### src/rtl/tdm_demux_pkg.sv
// Shared types and constants for the TDM mux/demux path.
package tdm_pkg;

   typedef enum logic {HUNT, RUN} tdm_state_t;

   localparam int unsigned TDM_N_CH_DEF = 4;
   localparam int unsigned TDM_W_DEF    = 8;

   // Channel index width; shared with the transmit-side mux.
   function automatic int unsigned ch_w(input int unsigned n);
      return $clog2(n);
   endfunction

endpackage

### src/rtl/tdm_demux_if.sv
// TDM receive bus: serial word input side plus parallel frame output side.
// Optional macro TDM_CH_STROBE_EN adds the per-channel strobe signals ch_we/ch_data.
interface tdm_demux_if #(
   parameter int unsigned N_CH = tdm_pkg::TDM_N_CH_DEF,
   parameter int unsigned W    = tdm_pkg::TDM_W_DEF
) ();
   import tdm_pkg::*;

   localparam int unsigned CW = ch_w(N_CH);

   logic              in_valid;
   logic              in_sync;
   logic [W-1:0]      in_data;
   logic [N_CH*W-1:0] out_data;
   logic              out_valid;
   logic [CW-1:0]     ch_idx;
   logic              locked;
   logic              sync_err;
`ifdef TDM_CH_STROBE_EN
   logic [N_CH-1:0]   ch_we;
   logic [W-1:0]      ch_data;

   modport master (
      output in_valid, in_sync, in_data,
      input  out_data, out_valid, ch_idx, locked, sync_err, ch_we, ch_data
   );
   modport slave (
      input  in_valid, in_sync, in_data,
      output out_data, out_valid, ch_idx, locked, sync_err, ch_we, ch_data
   );
`else
   modport master (
      output in_valid, in_sync, in_data,
      input  out_data, out_valid, ch_idx, locked, sync_err
   );
   modport slave (
      input  in_valid, in_sync, in_data,
      output out_data, out_valid, ch_idx, locked, sync_err
   );
`endif

endinterface

### src/rtl/tdm_demux_demux_1xn.sv
// 1:N demultiplexer: index plus enable to a one-hot write-enable vector.
module demux_1xn #(
   parameter int unsigned N  = 4,
   parameter int unsigned IW = 2
) (
   input  logic [IW-1:0] idx_i,
   input  logic          en_i,
   output logic [N-1:0]  we_o
);

   always_comb begin
      we_o = '0;
      for (int unsigned k = 0; k < N; k++) begin
         if (en_i && (idx_i == IW'(k))) we_o[k] = 1'b1;
      end
   end

endmodule

### src/rtl/tdm_demux.sv
// TDM receive demultiplexer: routes serial words to channel slots, publishes whole frames.
// Optional macro TDM_CH_STROBE_EN enables the per-word ch_we/ch_data strobe outputs.
module tdm_demux #(
   parameter int unsigned N_CH = tdm_pkg::TDM_N_CH_DEF,
   parameter int unsigned W    = tdm_pkg::TDM_W_DEF
) (
   input  logic        clk,
   input  logic        rst_n,
   tdm_demux_if.slave  bus
);
   import tdm_pkg::*;

   localparam int unsigned CW = ch_w(N_CH);
   localparam logic [CW-1:0] LAST_CH = CW'(N_CH - 1);

   tdm_state_t              state_q, state_d;
   logic [CW-1:0]           ch_cnt_q, ch_cnt_d;
   logic [N_CH-2:0][W-1:0]  shadow_q;
   logic [N_CH*W-1:0]       out_data_q;
   logic                    out_valid_q, out_valid_d;
   logic                    sync_err_q, sync_err_d;
   logic                    wr_en;
   logic [CW-1:0]           wr_idx;
   logic [N_CH-1:0]         we;

   always_comb begin
      state_d     = state_q;
      ch_cnt_d    = ch_cnt_q;
      out_valid_d = 1'b0;
      sync_err_d  = 1'b0;
      wr_en       = 1'b0;
      wr_idx      = ch_cnt_q;
      if (bus.in_valid) begin
         unique case (state_q)
            HUNT: begin
               if (bus.in_sync) begin
                  wr_en    = 1'b1;
                  wr_idx   = '0;
                  ch_cnt_d = CW'(1);
                  state_d  = RUN;
               end
            end
            RUN: begin
               if (bus.in_sync) begin
                  // Early sync restarts the frame on this word; the partial frame is abandoned.
                  sync_err_d = (ch_cnt_q != '0);
                  wr_en      = 1'b1;
                  wr_idx     = '0;
                  ch_cnt_d   = CW'(1);
               end else if (ch_cnt_q == '0) begin
                  sync_err_d = 1'b1;
                  state_d    = HUNT;
               end else begin
                  wr_en = 1'b1;
                  if (ch_cnt_q == LAST_CH) begin
                     out_valid_d = 1'b1;
                     ch_cnt_d    = '0;
                  end else begin
                     ch_cnt_d = ch_cnt_q + CW'(1);
                  end
               end
            end
            default: state_d = HUNT;
         endcase
      end
   end

   demux_1xn #(
      .N  (N_CH),
      .IW (CW)
   ) u_demux (
      .idx_i (wr_idx),
      .en_i  (wr_en),
      .we_o  (we)
   );

   always_ff @(posedge clk) begin
      if (!rst_n) begin
         state_q     <= HUNT;
         ch_cnt_q    <= '0;
         shadow_q    <= '0;
         out_data_q  <= '0;
         out_valid_q <= 1'b0;
         sync_err_q  <= 1'b0;
      end else begin
         state_q     <= state_d;
         ch_cnt_q    <= ch_cnt_d;
         out_valid_q <= out_valid_d;
         sync_err_q  <= sync_err_d;
         for (int unsigned k = 0; k < N_CH - 1; k++) begin
            if (we[k]) shadow_q[k] <= bus.in_data;
         end
         // The last channel bypasses the shadow and lands directly in the published frame.
         if (out_valid_d) out_data_q <= {bus.in_data, shadow_q};
      end
   end

`ifdef TDM_CH_STROBE_EN
   logic [N_CH-1:0] ch_we_q;
   logic [W-1:0]    ch_data_q;

   always_ff @(posedge clk) begin
      if (!rst_n) begin
         ch_we_q   <= '0;
         ch_data_q <= '0;
      end else begin
         ch_we_q <= we;
         if (wr_en) ch_data_q <= bus.in_data;
      end
   end

   assign bus.ch_we   = ch_we_q;
   assign bus.ch_data = ch_data_q;
`else
   logic unused_we;
   assign unused_we = we[N_CH-1];
`endif

   assign bus.out_data  = out_data_q;
   assign bus.out_valid = out_valid_q;
   assign bus.sync_err  = sync_err_q;
   assign bus.ch_idx    = ch_cnt_q;
   assign bus.locked    = (state_q == RUN);

endmodule

### src/flat_wrapper.sv
// flat-port wrapper written by rule: the top's interface ports become plain ports
module tdm_demux_flat import tdm_pkg::*;
#(
   parameter int unsigned N_CH = tdm_pkg::TDM_N_CH_DEF,
   parameter int unsigned W    = tdm_pkg::TDM_W_DEF
)
  (clk, rst_n, bus_in_valid, bus_in_sync, bus_in_data, bus_out_data, bus_out_valid, bus_ch_idx, bus_locked, bus_sync_err);
  tdm_demux_if #(.N_CH(N_CH), .W(W)) bus_i ();
  input  logic clk;
  input  logic rst_n;
  input wire logic [$bits(bus_i.in_valid)-1:0] bus_in_valid;
  input wire logic [$bits(bus_i.in_sync)-1:0] bus_in_sync;
  input wire logic [$bits(bus_i.in_data)-1:0] bus_in_data;
  output wire logic [$bits(bus_i.out_data)-1:0] bus_out_data;
  output wire logic [$bits(bus_i.out_valid)-1:0] bus_out_valid;
  output wire logic [$bits(bus_i.ch_idx)-1:0] bus_ch_idx;
  output wire logic [$bits(bus_i.locked)-1:0] bus_locked;
  output wire logic [$bits(bus_i.sync_err)-1:0] bus_sync_err;
  assign bus_i.in_valid = bus_in_valid;
  assign bus_i.in_sync = bus_in_sync;
  assign bus_i.in_data = bus_in_data;
  assign bus_out_data = bus_i.out_data;
  assign bus_out_valid = bus_i.out_valid;
  assign bus_ch_idx = bus_i.ch_idx;
  assign bus_locked = bus_i.locked;
  assign bus_sync_err = bus_i.sync_err;
  tdm_demux #(.N_CH(N_CH), .W(W)) u_core (.clk(clk), .rst_n(rst_n), .bus(bus_i));
endmodule
### config.mk
export PLATFORM = asap7
export DESIGN_NAME = tdm_demux_flat
export DESIGN_NICKNAME = d
export VERILOG_FILES = /design/src/rtl/tdm_demux_pkg.sv /design/src/rtl/tdm_demux_if.sv /design/src/rtl/tdm_demux_demux_1xn.sv /design/src/rtl/tdm_demux.sv /design/src/flat_wrapper.sv
export SDC_FILE = /design/constraint.sdc
export NUM_CORES = 1
export LEC_CHECK = 0
export ABC_AREA = 1
export ABC_CLOCK_PERIOD_IN_PS = 210
export BUFFER_PORTS_ARGS = -buffer_cell BUFx2_ASAP7_75t_R
export CAP_MARGIN = 20
export CORE_ASPECT_RATIO = 0.6
export CORE_MARGIN = 0.5
export CORE_UTILIZATION = 54
export CORNER = BC
export CTS_BUF_LIST = BUFx4_ASAP7_75t_R BUFx8_ASAP7_75t_R
export DETAILED_ROUTE_END_ITERATION = 16
export PLACE_DENSITY = 0.9
export SYNTH_ARGS = -nofsm -noshare
export SYNTH_HDL_FRONTEND = slang
export SYNTH_HIERARCHICAL = 1
export SYNTH_MINIMUM_KEEP_SIZE = 0
export SYNTH_SLANG_ARGS = --single-unit
### constraint.sdc
# times in ps, capacitances in fF
create_clock -name clk -period 210 [get_ports clk]
set_input_delay 10.5 -clock clk [delete_from_list [all_inputs] [get_ports clk]]
set_output_delay 10.5 -clock clk [all_outputs]
set_load 0.5 [all_outputs]
== After elaboration in Yosys (flattened, before gate mapping) ==
Index checks and enable logic that the tools add are counted.
Storage, ports and cells
  register bits after elaboration: 61
  bits in latches: 0
  bits in writable memories: 0
  ROM bits: 0
  word-level logic and storage cells: 45
  memories: 0
Cells by class
  add/sub/neg operators: 1
  multiply operators: 0
  divide/modulo/power cells: 0
  order comparisons: 0
  equality and inequality tests: 5
  shift operators: 0
  mux-type cells: 22
  bitwise operators: 1
  reduce and logical (&&, ||, !) cells: 8
Operators with widths (number)
  $mux 1: 14
  $mux 2: 6
  $reduce_and 3->1: 2
  $eq 2x2->1 const B: 2
  $logic_not 2->1: 2
  $pmux 2 s2: 1
  $logic_and 1x1->1: 3
  $ne 3x3->1 const B: 1
  $add 2x1->2 const B: 1
  $eq 2x1->1 const B: 1
  $ne 2x2->1 const B: 1
  $pmux 1 s2: 1
  $reduce_bool 2->1: 1
  $not 1->1: 1

== Longest topological paths before layout ==
Gate-level depths: netlist of the first run.
  depth in word-level cells: 7
  depth in mapped cells: 10
  depth with buffers taken out: 7

== Hierarchy ==
Netlist of the first run, hierarchy kept.
Modules (own cells, without submodules)
  tdm_demux: instances 1, cells each 329, area each 44.396 µm², sequential area each 17.788 µm²
  demux_1xn: instances 1, cells each 8, area each 0.744 µm², sequential area each 0.000 µm²

== Worst setup path after synthesis of the first run ==
OpenSTA, ideal clock, no wires.
  path type: reg-to-reg
  start point: register u_core.ch_cnt_q[1] (netlist: u_core/bus.ch_idx[1])
  end point: register u_core/shadow_q[5] (netlist bit)
  library setup time: 10.1 ps
  arrival time: 207.6 ps
  setup slack: -7.7 ps
  stages on the path, launching flop included: 10
  period minus slack after synthesis: 217.7 ps
  cell sequence: DFFHQNx1 -> NAND2x1 -> INVx1 -> OAI21x1 -> INVx1 -> NOR3x1 -> BUFx2 -> BUFx2 -> NAND2x1 -> OA211x2
On the way
  cells in the longest elaborated chain, start to end: 7
  elaborated cells on any way between the ends: 10
Ends and longest elaborated chain
  from (decl): RTL line tdm_demux.sv:17  | logic [CW-1:0] ch_cnt_q, ch_cnt_d;
  from (signal assigned): RTL line tdm_demux.sv:87  | ch_cnt_q <= ch_cnt_d;
  $logic_not 2->1: RTL line tdm_demux.sv:50  | end else if (ch_cnt_q == '0) begin
  $mux 1: RTL line tdm_demux.sv:50
  $mux 1: RTL line tdm_demux.sv:44  | if (bus.in_sync) begin
  $pmux 1 s2: RTL line tdm_demux.sv:34  | unique case (state_q)
  $mux 1: RTL line tdm_demux.sv:33  | if (bus.in_valid) begin
  named net u_core.wr_en: RTL line tdm_demux.sv:22  | logic wr_en;
  $logic_and 1x1->1: RTL line tdm_demux_demux_1xn.sv:14  | if (en_i && (idx_i == IW'(k))) we_o[k] = 1'b1;
  $mux 1: RTL line tdm_demux_demux_1xn.sv:14
  named net u_core.we[0]: RTL line tdm_demux.sv:24  | logic [N_CH-1:0] we;
  to (signal, indexed assignment): RTL line tdm_demux.sv:91  | if (we[k]) shadow_q[k] <= bus.in_data;
  to (decl): RTL line tdm_demux.sv:18  | logic [N_CH-2:0][W-1:0] shadow_q;
The timed path passes the listed nets, and every way through them passes these cells.
A chain may end at the register's enable or synchronous reset.

== Worst setup path in the final report of the first run ==
  start point: register u_core.ch_cnt_q[0] (netlist: u_core/bus.ch_idx[0])
  end point: register u_core/shadow_q[12] (netlist bit)
On the way
  elaborated cells on any way between the ends: 10
RTL lines
  $mux 2: RTL line tdm_demux.sv:36, tdm_demux.sv:44
  $mux 2 (*): RTL line tdm_demux.sv:33
  named net u_core.wr_idx[0]: RTL line tdm_demux.sv:23  | logic [CW-1:0] wr_idx;
  $eq 2x1->1 (*): RTL line tdm_demux_demux_1xn.sv:14
  $logic_and 1x1->1 (*): RTL line tdm_demux_demux_1xn.sv:14
  $mux 1 (*): RTL line tdm_demux_demux_1xn.sv:14
  named net u_core.we[1]: RTL line tdm_demux.sv:24
The timed path passes the listed nets; every way through them passes the cells marked *.

==> out/qor.txt, run 1 <==
Fillers - 406
DR iter-0 viols - 54
Area Growth Syn to Fin - 15.2%
Clock sinks - 61
First-pass GRT wire length - 1210 um
Final total power - 0.905 mW
Min-Delay Path Depth - 4
Final setup fails - 0
M4 wire len - 67 um
Worst hold path type - in2reg
Tcrit/Tclk final - 88.7%
Reg-to-Reg Start - u_core/bus.ch_idx[0]
Most Frequent Cell on Critical Path - BUFx3
Hold Path Sink - u_core/bus.out_data[16]
TritonCTS clock tree - built
Post-synthesis cell count - 335
DR WL M3 - 321 um
Skew final - 2.19 ps
Rows - 26
Synth Warn # - 34
Fraction of layout cells with a size suffix above 1 - 33.7%
DRT antenna net count - 0
Slowest stage delay, CP - 45 ps
Drc violations - 0
LEAKAGE - 32.8 nW
F_max - 5370 MHz
Diodes inserted - 0
Post_cts resized - 0
Core ar. - 82.3 um2
CP endpoint kind - register
Drt total wl - 721 um
R2R depth - 8
GR Overflow Total - 0
Vias in the first global route - 2759
Post-Syn Nets - 347
DIE AREA - 103 um2
VDD IR max - 0.00381 V
Rel. slew slack - 76.4%
Ports - 49
RSZ-0062 raised after global routing - no
Final setup TNS - 0 ps
M2 WL - 311 um
Vias/cell - 6.48
Final slew viol count - 0
Worst path cell trace - BUFx3 > INVx4 > AND2x2 > NAND2x2 > NOR2x1 > BUFx3 > NAND2x1 > OA211x2
Post-synthesis cell area - 45.0 um2
R2R Path End - u_core/shadow_q[12]
Placed instance area - 48.8 um2
Fin area - 51.8 um2
Max-cap violations - 0
Pre-antenna DRT Iters - 4
Post-layout min period - 186 ps
Final net count - 414
Largest net degree at the start of global routing - 33
Critical path type - reg2reg
Worst path slowest cell - DFFHQNx1
Fin util - 63.0%
CP Launch Type - register
Mean routed wirelength per cell - 1.57 um
Worst-path fanout max - 16
HPWL after DPL - 525 um
Root Buffer - BUFx4
Worst endpoint data arrival time - 225 ps
Vias after detailed routing - 2969
Gpl congestion - 0.511
Status - complete, no violations
Mapped Avg Cell Area - 0.134 um2
Total number of H-tree levels - 3
Initial Util - 54.7%
FF-to-FF setup slack - 24 ps
CP Data Required Time - 248 ps
Worst Tran Pin Value - 75.5 ps
Clock tree buffer depth - 2
Pwr Density - 17500 nW/um2
Worst skew pair latency - 45 ps
Die Ht - 8.07 um
Clk pin slew, worst setup/hold paths - 15 ps
Hold_sp - rst_n
Final hold violation count - 0
Die X - 12.8 um
Number of buffers created by CTS - 9
IO buf count - 48
Tot GR Track Use - 9.30%
-- per-layer routing --
layer	vias to the layer above	track usage (%)	part of all wire [%]
M1	1194	-	-
M3	160	16.2	45
M4	31	4.40	9.3
M2	1584	22.0	43
M7	-	0	0
M6	0	0	0
M5	0	3.14	2.9
-- layout by cell type (no fill, tap or decap) --
cell type	instances
BUFx6f	2
BUFx2	66
OAI21x1	35
BUFx8	3
NOR3x1	1
NAND2x1	29
INVx2	3
BUFx3	13
XNOR2x2	1
AOI21x1	34
INVx1	70
NOR2x1	6
BUFx4	11
OA211x2	24
AND2x2	2
DFFHQNx1	60
NAND3x2	1
DFFHQNx2	1
NOR3x2	1
NOR2x2	1
AND3x1	2
XOR2x2	1
INVx4	2
INVx3	1
OA21x2	1
NAND2x2	3
NAND3x1	32
-- worst max-delay path by stage --
| stage | startpoint | to | slack, ps | cells after the start |
|---|---|---|---|---|
| finish | u_core/bus.ch_idx[0] | u_core/shadow_q[12] | 24 | 8 |
| floorplan | u_core/bus.locked | u_core/shadow_q[22] | 0.1 | 9 |
| global placement | u_core/bus.ch_idx[1] | u_core/shadow_q[1] | 23 | 8 |
| detailed placement | u_core/bus.ch_idx[1] | u_core/shadow_q[5] | 21 | 8 |
| global route | u_core/bus.ch_idx[1] | u_core/shadow_q[5] | 18 | 8 |
| CTS | u_core/bus.ch_idx[0] | u_core/shadow_q[12] | 26 | 8 |
-- worst max-delay path: cells and delay by family (launching register included) --
kind,cells,cell delay (ps)
compound gates,1,20
flops,1,45
buf+inv,3,57
simple gates,4,53
-- repair_timing --
item | in CTS | in global routing
hold buffers | 18 | 0
setup buffers | 0 | 0
hold endpoints to repair | 14 | 0
-- sequential cells by signal, indices dropped and copies added, names as in the netlist --
register and flops:
u_core/bus.out_valid 1, u_core/bus.ch_idx 2, u_core/bus.out_data 32, u_core/bus.locked 1, u_core/bus.sync_err 1, u_core/shadow_q 24
-- power by group --
part / switching (mW) / internal (mW)
logic: 0.0675 / 0.0379
registers: 0.00445 / 0.453
clock network: 0.153 / 0.189
-- through the flow --
stage / instances / hold slack (ps) / setup WS, ps
final: 458 / 5.38 / 23.6
after global placement: 425 / 32.7 / 23.4
after global routing: 458 / 4.03 / 18.1
after floorplan: 335 / 17.5 / 0.141
after CTS: 458 / 5.25 / 25.9
after detailed placement: 425 / 32.9 / 20.5
-- layout make-up --
| cell class | instances | area (um2) | share of cell area, % |
|---|---|---|---|
| Clock buffer | 14 | 1.65 | 3.18 |
| Clock inverter | 1 | 0.0583 | 0.113 |
| Inverter | 75 | 3.43 | 6.61 |
| Multi-Input combinational cell | 174 | 21.1 | 40.8 |
| Sequential cell | 61 | 17.8 | 34.3 |
| Tap cell | 52 | 1.52 | 2.93 |
| Timing Repair Buffer | 81 | 6.24 | 12.0 |
Power figures use the tool's default switching activity.
==> inputs of run 2 (changes only) <==
--- a/config.mk
+++ b/config.mk
@@ -5,13 +5,13 @@
 export SDC_FILE = /design/constraint.sdc
 export NUM_CORES = 1
 export LEC_CHECK = 0
-export ABC_AREA = 1
+export ABC_AREA = 0
 export ABC_CLOCK_PERIOD_IN_PS = 210
 export BUFFER_PORTS_ARGS = -buffer_cell BUFx2_ASAP7_75t_R
 export CAP_MARGIN = 20
 export CORE_ASPECT_RATIO = 0.6
 export CORE_MARGIN = 0.5
-export CORE_UTILIZATION = 54
+export CORE_UTILIZATION = 53
 export CORNER = BC
 export CTS_BUF_LIST = BUFx4_ASAP7_75t_R BUFx8_ASAP7_75t_R
 export DETAILED_ROUTE_END_ITERATION = 16
==> out/qor.txt, run 2 <==
GR Overflow Total - 0 (unchanged)
Area Growth Syn to Fin - 11.4%
Post-layout min period - 184 ps (-1.96 ps)
First-pass GRT wire length - 1140 um (-6.1%)
Hold_sp - bus_in_data[2]
Drt total wl - 710 um (-1.5%)
Post-synthesis cell area - 38.8 um2 (-14%)
Ports - 49 (unchanged)
Clock tree buffer depth - 2 (unchanged)
Final setup TNS - 0 ps (unchanged)
Clock sinks - 61 (unchanged)
Critical path type - reg2reg
DRT antenna net count - 0 (unchanged)
Placed instance area - 41.7 um2 (-15%)
Mapped Avg Cell Area - 0.129 um2 (-3.6%)
Final hold violation count - 0 (unchanged)
FF-to-FF setup slack - 26 ps (+2 ps)
F_max - 5420 MHz (+1.1%)
DIE AREA - 92.0 um2 (-11%)
VDD IR max - 0.00657 V (+72%)
LEAKAGE - 28.2 nW (-14%)
Largest net degree at the start of global routing - 62 (+88%)
Mean routed wirelength per cell - 1.82 um (+15%)
Number of buffers created by CTS - 9 (unchanged)
Final WS setup - 25.6 ps (+1.96 ps)
Rows - 24 (-7.7%)
Vias after detailed routing - 2808 (-5.4%)
Hold Path Sink - u_core/bus.out_data[26]
Vias in the first global route - 2484 (-10%)
Pre-antenna DRT Iters - 4 (unchanged)
Drc violations - 0 (unchanged)
Worst skew pair latency - 45 ps (about the same)
Pwr Density - 18500 nW/um2 (+5.9%)
Worst endpoint data arrival time - 222 ps (-3 ps)
Diodes inserted - 0 (unchanged)
Fin area - 43.3 um2 (-16%)
Die Ht - 7.63 um (-5.5%)
HPWL after DPL - 466 um (-11%)
CP Launch Type - register
Fraction of layout cells with a size suffix above 1 - 42.9% (+9.1 points)
Tcrit/Tclk final - 87.8% (-0.94 points)
Synth Warn # - 34 (unchanged)
Tot GR Track Use - 9.75% (+0.45 points)
Core ar. - 71.0 um2 (-14%)
Post-synthesis cell count - 300 (-10%)
Final setup fails - 0 (unchanged)
Final total power - 0.801 mW (-12%)
Total number of H-tree levels - 3 (unchanged)
Critical path startpoint - u_core/bus.ch_idx[1]
Final slew viol count - 0 (unchanged)
Worst-path fanout max - 33 (+17)
Final net count - 350 (-15%)
CP endpoint kind - register
Status - complete, no violations
Post_cts resized - 0 (unchanged)
Register Area - 17.8 um2 (about the same)
Post-place setup slack - 23.5 ps (+2.95 ps)
CP Data Required Time - 247 ps (about the same)
Commonest non-fill, non-tap cell in the layout - INVx1
R2R depth - 3 (-5)
Max-cap violations - 0 (unchanged)
Post-Syn Nets - 312 (-10%)
Initial Util - 54.7% (about the same)
TritonCTS clock tree - built
Clk pin slew, worst setup/hold paths - 15 ps (about the same)
Min-Delay Path Depth - 3 (-1)
Root Buffer - BUFx4
Multi-input logic area - 15.2 um2 (-28%)
Gpl congestion - 0.502 (-1.8%)
Die X - 12.1 um (-5.7%)
Skew final - 2.39 ps (+0.199 ps)
Commonest cells after routing, fill and taps aside - 68 x INVx1, 61 x DFFHQNx1, 56 x OA211x2, 51 x BUFx2, 32 x OR5x1
Max reg flops - 32 (unchanged)
IO buf count - 48 (unchanged)
R2R Path End - u_core/bus.out_data[23]
Fin util - 60.9% (-2.1 points)
Rel. slew slack - 58.4% (-18 points)
DR iter-0 viols - 75 (+39%)
Worst Tran Pin Value - 133 ps (+57.6 ps)
Fillers - 397 (-2.2%)
Worst hold path type - in2reg
RSZ-0062 raised after global routing - no
Reg-to-Reg Start - u_core/bus.ch_idx[1]
Vias/cell - 7.18 (+11%)
[run 2: changes by cell type in the layout (fill, tap and decap cells not counted), sizes merged, moves of 3 or more]
cell,change
OA21,+3
OA211,+32
NOR2,-4
OR5,+32
AND4,+3
OAI21,-35
NAND2,-7
INV,+4
AOI21,-33
NAND3,-33
BUF,-29
[run 2: routing by layer]
layer / GRT usage [%] / wire length (um) / up-vias
M7: 0 / 0 / -
M6: 0 / 0 / 0
M5: 2.34 / 18 / 0
M4: 4.40 / 94 / 25
M3: 16.3 / 307 / 220
M2: 24.6 / 289 / 1457
M1: - / - / 1106
[run 2: area by class of cell]
type | count | share of cell area [%]
Clock inverter | 7 | 1.15
Clock buffer | 9 | 2.12
Multi-Input combinational cell | 136 | 35.1
Inverter | 73 | 7.54
Sequential cell | 61 | 41.1
Tap cell | 48 | 3.23
Timing Repair Buffer | 57 | 9.80
[run 2: where the power goes]
| group | switching, mW | internal, mW |
|---|---|---|
| Sequential | 0.00333 | 0.447 |
| Combinational | 0.0405 | 0.0226 |
| Clock | 0.170 | 0.117 |
[run 2: timing repair]
item,CTS,global route
hold buffers,3,0
setup buffers,0,0
endpoints found under the hold margin,4,0
[run 2: per-stage QoR]
stage          hold slack (ps)  std cells
2_1_floorplan             10.0        300
3_3_place_gp              30.5        372
3_5_place_dp              30.6        372
4_1_cts                   3.63        391
5_1_grt                   2.40        391
6_report                  4.84        391
[run 2: worst max-delay path, cell delays in order (launching register included)]
cell and delay, ps:
DFFHQNx1 60, INVx2 15, AND5x2 63, OA211x2 32
[run 2: worst max-delay path by stage]
stage	end	slack, ps	cells past startpoint
6_report	u_core/bus.out_data[23]	26	3
5_1_grt	u_core/bus.out_data[23]	21	4
4_1_cts	u_core/shadow_q[6]	29	5
3_5_place_dp	u_core/shadow_q[9]	23	5
3_3_place_gp	u_core/shadow_q[10]	27	5
2_1_floorplan	u_core/shadow_q[13]	0.6	9
==> inputs of run 3 (changes only) <==
--- a/config.mk
+++ b/config.mk
@@ -18,6 +18,4 @@
 export PLACE_DENSITY = 0.9
 export SYNTH_ARGS = -nofsm -noshare
 export SYNTH_HDL_FRONTEND = slang
-export SYNTH_HIERARCHICAL = 1
-export SYNTH_MINIMUM_KEEP_SIZE = 0
 export SYNTH_SLANG_ARGS = --single-unit
==> out/qor.txt, run 3 <==
CP Launch Type - register
Worst skew pair latency - 45 ps (about the same)
Ports - 49 (unchanged)
F_max - 5670 MHz (+4.6%)
M2 WL - 298 um (+3.1%)
Drt total wl - 763 um (+7.5%)
Final hold violation count - 0 (unchanged)
RSZ-0062 raised after global routing - no
Layout Cells excl Fill - 397 (+1.5%)
TritonCTS clock tree - built
Critical path startpoint - u_core.bus.locked
Drc violations - 0 (unchanged)
Post_cts resized - 0 (unchanged)
CP endpoint kind - register
Post-synthesis cell area - 39.5 um2 (+1.8%)
Worst Tran Pin Value - 94.7 ps (-38.4 ps)
Final net count - 356 (+1.7%)
Synth top area share - 45.0%
Final slew viol count - 0 (unchanged)
Async SR Flop Fraction - 0%
DRT antenna net count - 0 (unchanged)
Post-Syn Nets - 311 (-0.32%)
Rel. slew slack - 70.4% (+12 points)
IO buf count - 48 (unchanged)
VDD IR max - 0.00663 V (+0.93%)
LEAKAGE - 27.6 nW (-2.0%)
Synthesized flop and latch total - 61
Vias/cell - 7.51 (+4.5%)
Gpl congestion - 0.560 (+12%)
GR Overflow Total - 0 (unchanged)
Fraction of layout cells with a size suffix above 1 - 41.3% (-1.6 points)
Final setup TNS - 0 ps (unchanged)
Core ar. - 71.7 um2 (+0.99%)
Register area share after synthesis - 45.0%
Synth area leaders - DFFHQNx1 45%, OA211x2 14%, OR5x1 12%
Top sig layer - M5
Clk pin slew, worst setup/hold paths - 15 ps (about the same)
Worst hold path type - in2reg
Most used DFF post-synth - DFFHQNx1
DIE AREA - 93.4 um2 (+1.6%)
Placed cells - 368 (-1.1%)
Count leader, synth - INVx1
DR iter-0 viols - 85 (+13%)
Pre-antenna DRT Iters - 3 (-1)
Tcrit/Tclk final - 83.9% (-3.9 points)
M4 wire len - 119 um (+27%)
Final setup fails - 0 (unchanged)
Number of buffers added for setup after CTS - 0 (unchanged)
HPWL after DPL - 488 um (+4.6%)
R2R depth - 3 (unchanged)
Die X - 12.1 um (+0.80%)
Worst-path fanout max - 33 (unchanged)
Reg-to-Reg Start - u_core.bus.locked
Vias after detailed routing - 2980 (+6.1%)
R2R Path End - u_core.bus.out_data[17]
Synth Warn # - 1 (-97%)
Pwr Density - 19100 nW/um2 (+3.3%)
Max reg flops - 32 (unchanged)
First-pass GRT wire length - 1230 um (+7.7%)
Mean routed wirelength per cell - 1.92 um (+5.8%)
Root Buffer - BUFx4
Commonest cells after routing, fill and taps aside - 70 x INVx1, 61 x BUFx2, 61 x DFFHQNx1, 49 x OA211x2, 41 x OR5x1
Critical path type - reg2reg
Number of buffers created by CTS - 9 (unchanged)
Post-layout min period - 176 ps (-8.11 ps)
Max-cap violations - 0 (unchanged)
Commonest cells in the netlist - 70 x INVx1, 61 x DFFHQNx1, 49 x OA211x2
Post-synthesis cell count - 299 (-0.33%)
Commonest non-fill, non-tap cell in the layout - INVx1
Clock tree buffer depth - 2 (unchanged)
Mapped Avg Cell Area - 0.132 um2 (+2.1%)
Hold_sp - bus_in_data[3]
Die Ht - 7.69 um (+0.76%)
Area Growth Syn to Fin - 13.5%
CP Data Required Time - 248 ps (about the same)
Synth area leader - DFFHQNx1
Total number of H-tree levels - 3 (unchanged)
Clock sinks - 61 (unchanged)
Worst endpoint data arrival time - 214 ps (-8 ps)
FF-to-FF setup slack - 34 ps (+8 ps)
Tot GR Track Use - 10.5% (+0.73 points)
Rows - 24 (unchanged)
Skew final - 2.42 ps (+0.0294 ps)
Diodes inserted - 0 (unchanged)
DR WL M3 - 323 um (+5.2%)
Min-Delay Path Depth - 3 (unchanged)
Synth cell types - 23
Vias in the first global route - 2619 (+5.4%)
Largest net degree at the start of global routing - 44 (-29%)
Hold Path Sink - u_core.shadow_q[3]
Status - complete, no violations
Initial Util - 55.1% (+0.42 points)
run 3: worst max path at each step:
stage | end | slack [ps] | depth (start not counted)
floorplan | u_core.bus.out_data[24] | 55 | 4
global placement | u_core.bus.out_data[15] | 40 | 3
detailed placement | u_core.bus.out_data[13] | 37 | 3
CTS | u_core.shadow_q[23] | 36 | 4
global route | u_core.shadow_q[16] | 33 | 4
finish | u_core.bus.out_data[17] | 34 | 3
run 3: what timing repair did:
item / CTS / global route
setup endpoints to repair: 0 / 0
hold buffers: 10 / 3
hold endpoints to repair: 9 / 3
run 3: layout make-up:
| cell class | count | area (um2) |
|---|---|---|
| Sequential cell | 61 | 17.8 |
| Inverter | 72 | 3.19 |
| Fill cell | 349 | 26.9 |
| Tap cell | 48 | 1.40 |
| Timing Repair Buffer | 67 | 5.03 |
| Multi-Input combinational cell | 133 | 15.7 |
| Clock buffer | 13 | 1.55 |
| Clock inverter | 3 | 0.219 |
run 3: metrics by stage:
step | setup slack (ps) | cell area, um2 | utilization [%] | hold slack, ps | power [mW]
after floorplan | 54.9 | 39.5 | - | 21.6 | 0.514
after global placement | 39.9 | 42.2 | 58.8 | 35.8 | 0.521
after detailed placement | 36.9 | 42.2 | 58.8 | 35.5 | 0.522
after CTS | 36.5 | 44.6 | 62.2 | 0.420 | 0.856
after global routing | 33.0 | 44.9 | 62.5 | 0.152 | 0.871
final | 33.7 | 44.9 | 62.5 | 1.18 | 0.857
run 3: power breakdown:
group          internal [mW]  switching, mW  total (mW)
registers              0.444        0.00485       0.449
logic                 0.0248         0.0387      0.0635
clock network          0.183          0.161       0.344
run 3: layer usage:
metal,global-route usage [%],up-vias
M1,-,1153
M2,25.7,1543
M3,17.3,248
M4,5.25,36
M5,3.33,0
M6,0,0
M7,0,-
run 3: cell families (layout without fill, tap and decap cells):
group	after synthesis	in the layout	share of synthesized area, %
buf+inv	105	155	15.3
simple gates	70	70	19.0
compound gates	62	62	20.3
xor+xnor	1	1	0.406
flops	61	61	45.0
run 3: worst max-delay path: stages, from the launching register on:
cell	delay (ps)
DFFHQNx1	51
NOR2x1	14
AND4x2	58
OA211x2	32
